<file path="src/rtl/pipe_control.sv">
// Pipelined control unit for the 16-bit myMIPS core: decodes the ID word and carries a
// control bundle through ID/EX, EX/MEM and MEM/WB, with load-use stall and transfer flush.
module pipe_control #(
  parameter int unsigned       REG_AW       = 4,
  parameter int unsigned       FLUSH_CYCLES = 2,
  parameter logic [REG_AW-1:0] RA_ADDR      = 4'hF
) (
  input  logic              clk,
  input  logic              rst,
  input  logic [15:0]       instr,
  input  logic              beq_eq,
  output logic              rom_rd,
  output logic              stall,
  output logic              flush,
  output logic [REG_AW-1:0] addr_rs,
  output logic [REG_AW-1:0] addr_rt,
  output logic [5:0]        ex_imm,
  output logic [2:0]        ex_shamt,
  output logic [2:0]        ex_alu_cmd,
  output logic              ex_op2_sel,
  output logic              ex_shamt_sel,
  output logic [1:0]        pc_sel,
  output logic              mem_ram_rd,
  output logic              mem_ram_wr,
  output logic              wb_wr,
  output logic [REG_AW-1:0] wb_waddr,
  output logic [1:0]        wb_sel
);

  localparam int unsigned CntW = $clog2(FLUSH_CYCLES) + 1;

  localparam logic [3:0] OpR    = 4'h0;
  localparam logic [3:0] OpAddi = 4'h1;
  localparam logic [3:0] OpSlti = 4'h3;
  localparam logic [3:0] OpLw   = 4'h4;
  localparam logic [3:0] OpSw   = 4'h5;
  localparam logic [3:0] OpBeq  = 4'h6;
  localparam logic [3:0] OpJ    = 4'h7;
  localparam logic [3:0] OpJal  = 4'h8;

  localparam logic [2:0] AluAdd = 3'b000;
  localparam logic [2:0] AluSub = 3'b001;
  localparam logic [2:0] AluSll = 3'b010;
  localparam logic [2:0] AluSlt = 3'b011;
  localparam logic [2:0] AluSrl = 3'b100;
  localparam logic [2:0] AluAnd = 3'b101;
  localparam logic [2:0] AluOr  = 3'b110;
  localparam logic [2:0] AluEq  = 3'b111;

  typedef struct packed {
    logic [5:0]        imm;
    logic [2:0]        shamt;
    logic [2:0]        alu_cmd;
    logic              op2_sel;
    logic              shamt_sel;
    logic              is_beq;
    logic              is_j;
    logic              is_jr;
    logic              ram_rd;
    logic              ram_wr;
    logic              wr;
    logic [REG_AW-1:0] waddr;
    logic [1:0]        wb_sel;
  } ctrl_t;

  logic [3:0]        op;
  logic [2:0]        fc;
  logic [REG_AW-1:0] f_rs, f_rt, f_rd;

  assign op   = instr[15:12];
  assign fc   = instr[2:0];
  assign f_rs = REG_AW'(instr[11:9]);
  assign f_rt = REG_AW'(instr[8:6]);
  assign f_rd = REG_AW'(instr[5:3]);

  // run_q marks that the ROM word is live; it stays low until the first edge after reset.
  logic            run_q;
  logic [CntW-1:0] cnt_q, cnt_d;
  ctrl_t           ex_q, ex_d;
  logic            mem_rd_q, mem_wr_q, mem_rf_wr_q;
  logic [REG_AW-1:0] mem_waddr_q;
  logic [1:0]      mem_sel_q;
  logic            wb_wr_q;
  logic [REG_AW-1:0] wb_waddr_q;
  logic [1:0]      wb_sel_q;

  ctrl_t dec;
  logic  rd_rs, rd_rt, is_bubble;

  always_comb begin
    dec       = '0;
    rd_rs     = 1'b0;
    rd_rt     = 1'b0;
    dec.imm   = instr[5:0];
    dec.shamt = instr[5:3];
    case (op)
      OpR: begin
        if (fc == 3'd7) begin
          dec.is_jr = 1'b1;
          rd_rs     = 1'b1;
        end else if (fc == 3'd5 || fc == 3'd6) begin
          dec.alu_cmd   = (fc == 3'd5) ? AluSll : AluSrl;
          dec.op2_sel   = 1'b1;
          dec.shamt_sel = 1'b1;
          dec.wr        = 1'b1;
          dec.waddr     = f_rs;
          rd_rt         = 1'b1;
        end else begin
          dec.wr    = 1'b1;
          dec.waddr = f_rd;
          rd_rs     = 1'b1;
          rd_rt     = 1'b1;
          case (fc)
            3'd0:    dec.alu_cmd = AluAdd;
            3'd1:    dec.alu_cmd = AluSub;
            3'd2:    dec.alu_cmd = AluAnd;
            3'd3:    dec.alu_cmd = AluOr;
            default: dec.alu_cmd = AluSlt;
          endcase
        end
      end
      OpAddi, OpSlti, OpLw: begin
        dec.alu_cmd = (op == OpSlti) ? AluSlt : AluAdd;
        dec.op2_sel = 1'b1;
        dec.wr      = 1'b1;
        dec.waddr   = f_rt;
        rd_rs       = 1'b1;
        if (op == OpLw) begin
          dec.ram_rd = 1'b1;
          dec.wb_sel = 2'd1;
        end
      end
      OpSw: begin
        dec.op2_sel = 1'b1;
        dec.ram_wr  = 1'b1;
        rd_rs       = 1'b1;
        rd_rt       = 1'b1;
      end
      OpBeq: begin
        dec.alu_cmd = AluEq;
        dec.is_beq  = 1'b1;
        rd_rs       = 1'b1;
        rd_rt       = 1'b1;
      end
      OpJ: dec.is_j = 1'b1;
      OpJal: begin
        dec.is_j   = 1'b1;
        dec.wr     = 1'b1;
        dec.waddr  = RA_ADDR;
        dec.wb_sel = 2'd2;
      end
      default: ;
    endcase
    // Anything without an effect, or whose only effect is a write to r0, is a bubble.
    is_bubble = !(dec.wr || dec.ram_wr || dec.is_beq || dec.is_j || dec.is_jr) ||
                (dec.wr && dec.waddr == '0);
    if (is_bubble) begin
      dec   = '0;
      rd_rs = 1'b0;
      rd_rt = 1'b0;
    end
  end

  logic load_use, transfer;

  always_comb begin
    pc_sel = 2'd0;
    if (ex_q.is_jr)                 pc_sel = 2'd3;
    else if (ex_q.is_j)             pc_sel = 2'd2;
    else if (ex_q.is_beq && beq_eq) pc_sel = 2'd1;
  end

  assign transfer = (pc_sel != 2'd0);
  assign load_use = ex_q.ram_rd && ((rd_rs && f_rs == ex_q.waddr) ||
                                    (rd_rt && f_rt == ex_q.waddr));
  assign flush    = transfer || (cnt_q != '0);
  assign stall    = run_q && load_use && !flush;
  assign rom_rd   = run_q && !stall;
  assign addr_rs  = run_q ? f_rs : '0;
  assign addr_rt  = run_q ? f_rt : '0;

  always_comb begin
    cnt_d = cnt_q;
    if (transfer)            cnt_d = CntW'(FLUSH_CYCLES - 1);
    else if (cnt_q != '0)    cnt_d = cnt_q - 1'b1;
    ex_d = (run_q && !stall && !flush) ? dec : '0;
  end

  always_ff @(posedge clk or negedge rst) begin
    if (!rst) begin
      run_q       <= 1'b0;
      cnt_q       <= '0;
      ex_q        <= '0;
      mem_rd_q    <= 1'b0;
      mem_wr_q    <= 1'b0;
      mem_rf_wr_q <= 1'b0;
      mem_waddr_q <= '0;
      mem_sel_q   <= '0;
      wb_wr_q     <= 1'b0;
      wb_waddr_q  <= '0;
      wb_sel_q    <= '0;
    end else begin
      run_q       <= 1'b1;
      cnt_q       <= cnt_d;
      ex_q        <= ex_d;
      mem_rd_q    <= ex_q.ram_rd;
      mem_wr_q    <= ex_q.ram_wr;
      mem_rf_wr_q <= ex_q.wr;
      mem_waddr_q <= ex_q.waddr;
      mem_sel_q   <= ex_q.wb_sel;
      wb_wr_q     <= mem_rf_wr_q;
      wb_waddr_q  <= mem_waddr_q;
      wb_sel_q    <= mem_sel_q;
    end
  end

  assign ex_imm       = ex_q.imm;
  assign ex_shamt     = ex_q.shamt;
  assign ex_alu_cmd   = ex_q.alu_cmd;
  assign ex_op2_sel   = ex_q.op2_sel;
  assign ex_shamt_sel = ex_q.shamt_sel;
  assign mem_ram_rd   = mem_rd_q;
  assign mem_ram_wr   = mem_wr_q;
  assign wb_wr        = wb_wr_q;
  assign wb_waddr     = wb_waddr_q;
  assign wb_sel       = wb_sel_q;

endmodule

</file>
<file path="config.mk">
export PLATFORM = asap7
export DESIGN_NAME = pipe_control
export DESIGN_NICKNAME = d
export VERILOG_FILES = /design/src/rtl/pipe_control.sv
export SDC_FILE = /design/constraint.sdc
export NUM_CORES = 1
export LEC_CHECK = 0
export ABC_AREA = 1
export BUFFER_PORTS_ARGS = -buffer_cell BUFx2_ASAP7_75t_R
export CAP_MARGIN = 20
export CORE_MARGIN = 2
export CORE_UTILIZATION = 47
export CORNER = WC
export DETAILED_ROUTE_END_ITERATION = 10
export PLACE_DENSITY_LB_ADDON = 0.3
export REMOVE_ABC_BUFFERS = 1
export SYNTH_ARGS = -nofsm -noshare
export SYNTH_HDL_FRONTEND = slang
export SYNTH_SLANG_ARGS = --single-unit
</file>
<file path="constraint.sdc">
# times in ps, capacitances in fF
create_clock -name clk -period 790 [get_ports clk]
set_input_delay 158 -clock clk [delete_from_list [all_inputs] [get_ports clk]]
set_output_delay 158 -clock clk [all_outputs]
set_load 5 [all_outputs]
</file>
## After elaboration in Yosys (flattened, before gate mapping)

Cells that the tools add are included.

| word-level totals | value |
|---|---|
| bits in registers | 45 |
| bits in latches | 0 |
| memory bits (writable) | 0 |
| memory bits (read-only) | 0 |
| bits of input ports | 19 |
| output and inout port bits | 36 |
| word-level logic and storage cells | 107 |
| memories | 0 |

| cells by class | value |
|---|---|
| $add $sub $neg | 1 |
| multiply operators | 0 |
| div/mod/pow operators | 0 |
| magnitude comparators | 0 |
| eq/ne operators | 15 |
| shifts and indexed selects | 0 |
| mux-type cells | 37 |
| bitwise logic cells | 0 |
| reductions and logical operators | 31 |

Operators by type and width:

| cell | number |
|---|---|
| $mux 26 | 2 |
| $eq 4x3->1 const B | 4 |
| $mux 1 | 15 |
| $mux 3 | 5 |
| $pmux 5 s3 | 1 |
| $mux 2 | 6 |
| $pmux 3 s4 | 1 |
| $mux 5 | 2 |
| $eq 3x3->1 const B | 3 |
| $logic_and 1x1->1 | 9 |
| $pmux 3 s3 | 1 |
| $eq 3x4->1 | 2 |
| $logic_not 4->1 | 2 |
| $logic_or 1x1->1 | 8 |
| $eq 3x2->1 const B | 2 |
| $pmux 1 s2 | 3 |
| $reduce_bool 2->1 | 3 |
| $reduce_or 5->1 | 1 |
| $eq 4x1->1 const B | 1 |
| $eq 4x2->1 const B | 1 |
| $eq 4x4->1 const B | 1 |
| $pmux 2 s2 | 1 |
| $reduce_or 2->1 | 2 |
| $reduce_or 4->1 | 1 |
| other kinds (5) | 7 |

## Longest topological paths before layout

Gate-level depths: netlist of the first run.

| logic depth | value |
|---|---|
| word-level depth | 21 |
| depth in mapped cells | 12 |
| mapped depth without buffers | 10 |

## Worst setup path before layout of the first run

OpenSTA, ideal clock, no wires.

| path | value |
|---|---|
| kind | input to output |
| from | input port instr[12] |
| to | output port rom_rd |
| arrival | 536.5 ps |
| data required time | 632.0 ps |
| path slack | 95.5 ps |
| cell stages on the path | 12 |
| path buffers | 3 |
| cell sequence | BUFx6f > NOR2x2 > AND3x1 > BUFx6f > INVx4 > OAI21x1 > NOR2x2 > NAND2x1 > OAI21x1 > OAI21x1 > BUFx6f > INVx1 |

| between the ends | value |
|---|---|
| word-level cells in the longest chain between the ends | 17 |
| elaborated cells on any way between the ends | 37 |
| those cells by class | eq/ne: 7; mux: 9; reduce/logical: 21 |

RTL lines:

| what | RTL line | RTL |
|---|---|---|
| start: declaration | 10 | `input logic [15:0] instr,` |
| $eq 4x2->1, or another cell as far along | 96 | `case (op)` |
| $reduce_or 3->1 | 96 |  |
| $pmux 5 s3 | 96 |  |
| $logic_or 1x1->1 (4 in series) | 155 | `is_bubble = !(dec.wr \|\| dec.ram_wr \|\| dec.is_beq \|\| dec.is_j \|\| dec.is_jr) \|\|` |
| $logic_not 1->1 | 155 |  |
| $logic_or 1x1->1 | 155 |  |
| $mux 1 | 157 | `if (is_bubble) begin` |
| $logic_and 1x1->1 (on tied branches) | 174, 175 |  |
| $logic_or 1x1->1 (*) | 174 | `assign load_use = ex_q.ram_rd && ((rd_rs && f_rs == ex_q.waddr) \|\|` |
| $logic_and 1x1->1 (*) | 174 |  |
| $logic_and 1x1->1 (*) (2 in series) | 177 | `assign stall = run_q && load_use && !flush;` |
| $logic_not 1->1 (*) | 178 | `assign rom_rd = run_q && !stall;` |
| $logic_and 1x1->1 (*) | 178 |  |
| end: declaration | 12 | `output logic rom_rd,` |

Mark *: on every way between the ends. The rest lies on a longest branch, timed or not.

## Worst setup path in the final report of the first run

Ends and elaborated chain as after synthesis.

==> results of run 1 <==
[sequential cells by signal (all words and copies together), names as in the netlist, 2 cells and up]
signal       flops
cnt_q            2
wb_sel           2
mem_sel_q        2
ex_q            10
ex_alu_cmd       3
ex_imm           4
mem_waddr_q      3
wb_waddr         3
ex_shamt         2
[worst reg2reg max path: stages (launching register included)]
cell and delay [ps]:
DFFASRHQNx1 124, XOR2x2 66, NAND2x1 16, NOR2x1 19, OAI21x1 25, AOI21x1 24, NAND2x1 18, OAI21x1 25
BUFx3 116, NOR3x1 62
[where the power goes]
part           internal, W  switching, W  total [W]
clock network   0.00000935     0.0000143  0.0000236
registers        0.0000277   0.000000736  0.0000285
logic           0.00000820     0.0000176  0.0000261
total            0.0000453     0.0000326  0.0000783
[cell usage after synthesis]
library cell | count | area, sq um
INVx1 | 52 | 2.27
DFFASRHQNx1 | 37 | 14.0
NAND2x1 | 26 | 2.27
OAI21x1 | 18 | 2.10
BUFx2 | 17 | 1.24
NOR2x1 | 16 | 1.40
NOR3x1 | 12 | 1.92
AOI21x1 | 10 | 1.17
NOR3x2 | 10 | 2.92
AO21x1 | 8 | 0.700
XOR2x2 | 7 | 1.12
AND2x2 | 5 | 0.437
AND3x1 | 5 | 0.437
NAND3x1 | 5 | 0.802
NOR2x2 | 5 | 0.729
BUFx3 | 3 | 0.262
BUFx6f | 3 | 0.437
AO32x1 | 1 | 0.117
AOI211x1 | 1 | 0.175
BUFx12f | 1 | 0.262
INVx2 | 1 | 0.0583
INVx3 | 1 | 0.0729
INVx4 | 1 | 0.0875
NAND2x2 | 1 | 0.146
OA21x2 | 1 | 0.102
OR3x1 | 1 | 0.0875
TIEHIx1 | 1 | 0.0437
TIELOx1 | 1 | 0.0437
XNOR2x2 | 1 | 0.160
[per-layer routing]
layer  up-vias  GRT usage (%)
M7           -              0
M6           0              0
M5           2           2.44
M4          32           1.92
M3         105           8.60
M2        1156           10.3
M1         847              -
[final timing paths]
kind                                              end              startpoint  depth (start not counted)
worst max-delay path                           rom_rd               instr[12]                         11
worst min-delay path              wb_sel[1]$_DFF_PN0_  mem_sel_q[1]$_DFF_PN0_                          1
worst max register to register      ex_q[2]$_DFF_PN0_       ex_q[2]$_DFF_PN0_                          9
worst min register to register    wb_sel[1]$_DFF_PN0_  mem_sel_q[1]$_DFF_PN0_                          1
max in group asynchronous          ex_q[10]$_DFF_PN0_                     rst                          1
min in group asynchronous       mem_rf_wr_q$_DFF_PN0_                     rst                          1
[kinds of logic (layout without fill, tap and decap cells)]
kind of cell           after synthesis  after routing  synth area share [%]
AND/OR/NAND/NOR                     86             86                  31.3
buffers and inverters               79            117                  13.2
AO/OA/AOI/OAI                       39             39                  12.2
flip-flops                          37             37                  39.4
XOR/XNOR                             8              8                  3.60
other                                2             40                 0.246
[metrics by stage]
step           total power (W)  hold WS (ps)
3_5_place_dp         0.0000557          67.6
2_1_floorplan        0.0000489          67.2
4_1_cts              0.0000791          65.9
3_3_place_gp         0.0000555          67.4
6_report             0.0000783          65.5
5_1_grt              0.0000817          67.7
[cell type report]
type	instances	area [sq um]	area share, %
clock inverter	2	0.160	0.386
multi-input combinational	133	16.8	40.4
timing repair buffer	54	3.97	9.54
tap	62	1.81	4.35
inverter	55	2.51	6.04
sequential	37	14.0	33.8
tie	40	1.75	4.21
clock buffer	6	0.539	1.30
==> flow_summary.toml, run 1 <==
[timing]
setup_violations = 0
finalHoldViolCount = 0
period_minus_slack_ps = 702
rsz0062_at_grt = "false"
slew_headroom_pct = 23.4
slew_violations = 0
fin_crit_sh_pct = 88.9
tightestPinTransition_ps = 245
setup_tns_ps = 0
clock_skew_ps = 8.01
max_freq_mhz = 1420
setup_ws_ps = 88.0

[final_layout]
final_layout_size_suffix_gt1_share_pct = 29.4
area_growth_pct = 16.7
final_area_sq_um = 41.6
antenna_cells = 0
mostFrequentLayoutCells = "BUFx2, INVx1, TIEHIx1"
stdcell_count = 389
n_fill_cell = 396
mostFrequentLayoutCell = "BUFx2"
postLayoutCoreUtil_pct = 57.5
nNetsFinal = 345

[synthesis]
synthCells = 251
synth_seq_area_share_pct = 39.4
yosysWarnings = 1
synth.distinct_cells = 29
synth_area_sq_um = 35.6
ys_ff_latch = 37
syn-mean-instance-area_sq_um = 0.142

[worst_setup_path]
crit_path_end_kind = "primary output"
reg2reg_setup_slack_ps = 294
cp_common_cell = "OAI21x1"
worstSetupStartpointType = "primary input"
crit_buf_inv = 4
critPathKind = "in2out"
required_ps = 632
path_max_fanout = 6
slowest_delay_ps = 92
cpLargestDelayFamily = "simple AND/OR/NAND/NOR gates"
worst_path_max_delay_cell = "AND3x1"
crit_chain = "BUFx2, NOR2x2, AND3x1, INVx4, OAI21x1, NOR2x2, NAND2x1, OAI21x1, OAI21x1, INVx1, BUFx2"
crit_arrival_ps = 544

[route]
drt_iter0_markers = 50
wl_microns = 614
dr.pass1.iters = 2
ant_nets = 0
dr_wl_m4_microns = 63
routedWlPerCell_microns = 1.58
viasPerCell = 5.51
dr_total_vias = 2142
m3_length_microns = 281
wl_m2_microns = 231
drcViolationCount = 0

[placement]
place_congestion = 0.516
dp_slack_ps = 86.0
placed_cells = 381
place_area_sq_um = 40.9
dpl.hpwl_microns = 529
io_buffers = 52

[clock_network]
cts_buffer_depth = 2
cts-root-buf = "BUFx2"
postCtsHoldBufs = 0
cts.sinks = 37
clk_pin_slew_ps = 55
cts_tree = "done"
clkLatencyLatePin_ps = 78
htree_levels = 2
cts_resized = 0
cts_setup_buffers = 0
numCtsBuffers = 5

[power_and_ir_drop]
peakVddDrop_mv = 0.562
pwr_density_cell_nw_per_um2 = 1880
leakagePower_nw = 387

[grt]
grt_pass1_vias = 1997
grt_max_degree = 38
grt_pass1_wl_microns = 994
grtUsageTotal_pct = 4.73
overflow = 0

[floorplan]
die-width_microns = 12.7
rows = 31
die_area_sq_um = 161
start_util_pct = 49.2
chipHeight_microns = 12.7
coreArea_sq_um = 72.3
pin_count = 55

[outcome]
status = "finished clean"

[job]
cap_violations = 0

[worst_hold_path]
hold_class = "reg2reg"
No activity file was read; power rests on OpenSTA's default activity.
==> inputs of run 2 (changes only) <==
==> constraint.sdc (replaced) <==
# times in ps, capacitances in fF
create_clock -name clk -period 810 [get_ports clk]
set_input_delay 162 -clock clk [delete_from_list [all_inputs] [get_ports clk]]
set_output_delay 162 -clock clk [all_outputs]
set_load 5 [all_outputs]
==> run 2 against run 1 <==
Critical path depth is the same. Final cell count unchanged. Sequential power is 2% lower. Largest power group unchanged.
==> flow_summary.toml, run 2 (same netlist as run 1, synthesis figures left out) <==
[route]
dr.pass1.iters = 3
ant_nets = 0
drt_iter0_markers = 27
wl_microns = 613
dr_total_vias = 2111
viasPerCell = 5.43
routedWlPerCell_microns = 1.58
drcViolationCount = 0

[outcome]
status = "finished clean"

[timing]
hold_ws_ps = 66.2
finalHoldViolCount = 0
period_minus_slack_ps = 709
fin_crit_sh_pct = 87.5
max_freq_mhz = 1410
clock_skew_ps = 8.06
slew_headroom_pct = 24.6
setup_violations = 0
rsz0062_at_grt = "false"
tightestPinTransition_ps = 241
setup_tns_ps = 0
slew_violations = 0

[clock_network]
cts_resized = 0
cts_buffer_depth = 2
cts_tree = "done"
postCtsHoldBufs = 0
cts.sinks = 37
numCtsBuffers = 5
cts-root-buf = "BUFx2"
clkLatencyLatePin_ps = 77
clk_pin_slew_ps = 50
htree_levels = 2
cts_setup_buffers = 0

[final_layout]
stdcell_count = 389
mostFrequentLayoutCell = "BUFx2"
area_growth_pct = 16.7
nNetsFinal = 345
largest_reg_flops = 10
final_area_sq_um = 41.5
mostFrequentLayoutCells = "BUFx2, INVx1, TIEHIx1"
top_register = "ex_q"
final_layout_size_suffix_gt1_share_pct = 29.4
antenna_cells = 0

[worst_setup_path]
reg2reg_setup_slack_ps = 315
crit_arrival_ps = 547
required_ps = 648
path_max_fanout = 6
crit_path_end_kind = "primary output"
worstSetupStartpointType = "primary input"
reg2regPathDepth = 9
r2r_start = "ex_q[2]$_DFF_PN0_"
reg2reg_to = "ex_alu_cmd[2]$_DFF_PN0_"
critPathKind = "in2out"

[floorplan]
die_area_sq_um = 161
chipHeight_microns = 12.7
pin_count = 55
start_util_pct = 49.2
coreArea_sq_um = 72.3
rows = 31
die-width_microns = 12.7

[job]
cap_violations = 0

[grt]
grt_use_m3_pct = 8.69
top_usage_layer = "M2"
grt_max_degree = 38
grt_pass1_wl_microns = 998
grtUsageTotal_pct = 4.76
m2_usage_pct = 10.4
m4_usage_pct = 1.87
grt_pass1_vias = 2021
overflow = 0

[power_and_ir_drop]
pwr_density_cell_nw_per_um2 = 1830
total_power_w = 0.0000758
leakagePower_nw = 387
peakVddDrop_mv = 0.527

[placement]
place_area_sq_um = 40.9
io_buffers = 52
placed_cells = 381
dpl.hpwl_microns = 526
place_congestion = 0.516

[worst_hold_path]
hold_class = "reg2reg"
hold_end = "wb_waddr[0]$_DFF_PN0_"
min_path_cells = 1
min_from = "mem_waddr_q[0]$_DFF_PN0_"
-- run 2: cell count changes in the layout (fill, tap and decap cells not counted) --
cell and change:
BUFx2 +1, INVx4 -1
-- run 2: power by group --
group / leakage [nW] / switching [W] / internal (W)
combinational: 306 / 0.0000171 / 0.00000799
sequential: 70.2 / 0.000000709 / 0.0000270
clock: 10.0 / 0.0000130 / 0.00000952
total: 387 / 0.0000309 / 0.0000446
-- run 2: stage by stage --
stage,worst slack [ps],utilization [%]
2_1_floorplan,-159,-
3_3_place_gp,105,56.5
3_5_place_dp,99.3,56.5
4_1_cts,99.4,57.4
5_1_grt,78.8,57.4
6_report,101,57.4
-- run 2: worst max-delay path by stage --
stage	from	end	slack, ps
floorplan	instr[12]	rom_rd	-159
global route	instr[12]	rom_rd	79
detailed placement	instr[12]	rom_rd	99
finish	instr[12]	rom_rd	101
global placement	instr[12]	rom_rd	105
CTS	instr[12]	rom_rd	99
-- run 2: final cells by class --
class | count | area, sq um
well taps | 62 | 1.81
inverters | 55 | 2.51
tie cells | 40 | 1.75
repair buffers | 54 | 3.97
clock buffers | 7 | 0.612
fillers | 413 | 30.8
flip-flops and latches | 37 | 14.0
multi-input cells | 133 | 16.8
clock inverters | 1 | 0.0729
-- run 2: worst max-delay path, stage by stage --
cell and delay, ps:
BUFx2 39, NOR2x2 30, AND3x1 91, INVx4 34, OAI21x1 23, NOR2x2 31
NAND2x1 23, OAI21x1 23, OAI21x1 27, INVx1 16, BUFx2 43
-- run 2: routing by layer --
metal | wire length, microns | share of wire [%]
M7 | 0 | 0
M6 | 0 | 0
M5 | 40 | 6.5
M4 | 62 | 10
M3 | 276 | 45
M2 | 233 | 38
==> inputs of run 3 (changes only) <==
--- a/config.mk
+++ b/config.mk
@@ -11,6 +11,7 @@
 export CORE_MARGIN = 2
 export CORE_UTILIZATION = 47
 export CORNER = WC
+export CTS_BUF_LIST = BUFx16f_ASAP7_75t_R
 export DETAILED_ROUTE_END_ITERATION = 10
 export PLACE_DENSITY_LB_ADDON = 0.3
 export REMOVE_ABC_BUFFERS = 1
==> run 3 against run 2 <==
Utilization grew 1.5 points. Cell area up 2.6%. Clock power increased by 130%. Critical path depth unchanged. Largest cell class unchanged.
==> flow_summary.toml, run 3 (same netlist as run 1, synthesis figures left out) <==
[route]
dr_total_vias = 2091
wl_microns = 613
dr.pass1.iters = 4
dr_wl_m4_microns = 56
m3_length_microns = 278
viasPerCell = 5.38
drt_iter0_markers = 53
wl_m2_microns = 238
ant_nets = 0
drcViolationCount = 0
routedWlPerCell_microns = 1.58

[worst_setup_path]
critPathLaunch = "instr[12]"
reg2regPathDepth = 9
reg2reg_setup_slack_ps = 319
required_ps = 648
path_max_fanout = 6
crit_arrival_ps = 546
critPathKind = "in2out"
worstSetupStartpointType = "primary input"
reg2reg_to = "ex_q[2]$_DFF_PN0_"
r2r_start = "ex_q[2]$_DFF_PN0_"
crit_path_end_kind = "primary output"

[grt]
grtUsageTotal_pct = 4.83
grt_max_degree = 38
top_usage_layer = "M2"
grt_pass1_wl_microns = 1010
m4_usage_pct = 1.89
m2_usage_pct = 10.6
overflow = 0
grt_use_m3_pct = 8.73
grt_pass1_vias = 2010

[power_and_ir_drop]
peakVddDrop_mv = 1.14
leakagePower_nw = 414
clkPwrFrac_pct = 48.5
p_sw_share_pct = 33.0
total_power_w = 0.000104
pwr_density_cell_nw_per_um2 = 2450
power.switching_w = 0.0000345
combPwrFrac_pct = 24.4
seqPwrFrac_pct = 27.1
intPower_w = 0.0000695

[timing]
setup_ws_ps = 102
fin_crit_sh_pct = 87.5
tightestPinTransition_ps = 244
rsz0062_at_grt = "false"
slew_headroom_pct = 23.9
slew_violations = 0
hold_ws_ps = 68.0
finalHoldViolCount = 0
clock_skew_ps = 3.47
max_freq_mhz = 1410
setup_violations = 0
period_minus_slack_ps = 708

[final_layout]
nNetsFinal = 345
antenna_cells = 0
top_register = "ex_q"
mostFrequentLayoutCells = "INVx1, BUFx2, TIEHIx1"
area_growth_pct = 19.7
stdcell_count = 389
n_fill_cell = 407
final_layout_size_suffix_gt1_share_pct = 29.1
largest_reg_flops = 10

[placement]
placed_cells = 381
place_congestion = 0.516
dp_slack_ps = 99.3
dpl.hpwl_microns = 526
io_buffers = 52

[clock_network]
cts.sinks = 37
clk_pin_slew_ps = 14
numCtsBuffers = 5
cts_setup_buffers = 0
cts_tree = "done"
postCtsHoldBufs = 0
htree_levels = 2
clkLatencyLatePin_ps = 55
cts_buffer_depth = 2
cts-root-buf = "BUFx16f"
cts_resized = 0

[floorplan]
coreArea_sq_um = 72.3
start_util_pct = 49.2
rows = 31
die_area_sq_um = 161
die-width_microns = 12.7
pin_count = 55
chipHeight_microns = 12.7

[worst_hold_path]
min_path_cells = 1
hold_class = "reg2reg"
hold_end = "wb_waddr[2]$_DFF_PN0_"
min_from = "mem_waddr_q[2]$_DFF_PN0_"

[outcome]
status = "finished clean"

[job]
cap_violations = 0
[run 3: routing by layer]
layer	up-vias	part of all wire (%)
M1	846	-
M2	1120	39
M3	89	45
M4	34	9.1
M5	2	6.5
M6	0	0
M7	-	0
[run 3: critical path: stages]
cell	delay (ps)
BUFx2	39
NOR2x2	30
AND3x1	91
INVx4	34
OAI21x1	23
NOR2x2	31
NAND2x1	23
OAI21x1	23
OAI21x1	27
INVx1	16
BUFx2	43
[run 3: worst max-delay path by stage]
stage	endpoint	slack, ps	depth (start not counted)
3_3_place_gp	rom_rd	105	11
3_5_place_dp	rom_rd	99	11
4_1_cts	rom_rd	99	11
6_report	rom_rd	102	11
2_1_floorplan	rom_rd	-159	9
5_1_grt	rom_rd	79	11
[run 3: power by group through the flow]
stage          clock [W]  combinational [W]  sequential [W]
5_1_grt        0.0000530          0.0000268       0.0000283
2_1_floorplan          0          0.0000191       0.0000286
6_report       0.0000507          0.0000255       0.0000283
3_3_place_gp           0          0.0000254       0.0000287
3_5_place_dp           0          0.0000256       0.0000287
4_1_cts        0.0000511          0.0000257       0.0000283
[run 3: metrics by stage]
stage	TNS (ps)	instance area, sq um	util [%]
2_1_floorplan	-172	35.1	-
3_3_place_gp	0	40.9	56.5
3_5_place_dp	0	40.9	56.5
4_1_cts	0	42.6	59.0
5_1_grt	0	42.6	59.0
6_report	0	42.6	59.0
[run 3: cell type report]
type | instances | area (sq um) | share of cell area, %
Multi-Input combinational cell | 133 | 16.8 | 39.4
Sequential cell | 37 | 14.0 | 32.9
Timing Repair Buffer | 54 | 3.97 | 9.30
Inverter | 55 | 2.51 | 5.88
Tap cell | 62 | 1.81 | 4.24
Tie cell | 40 | 1.75 | 4.10
Clock buffer | 5 | 1.60 | 3.76
Clock inverter | 3 | 0.175 | 0.410
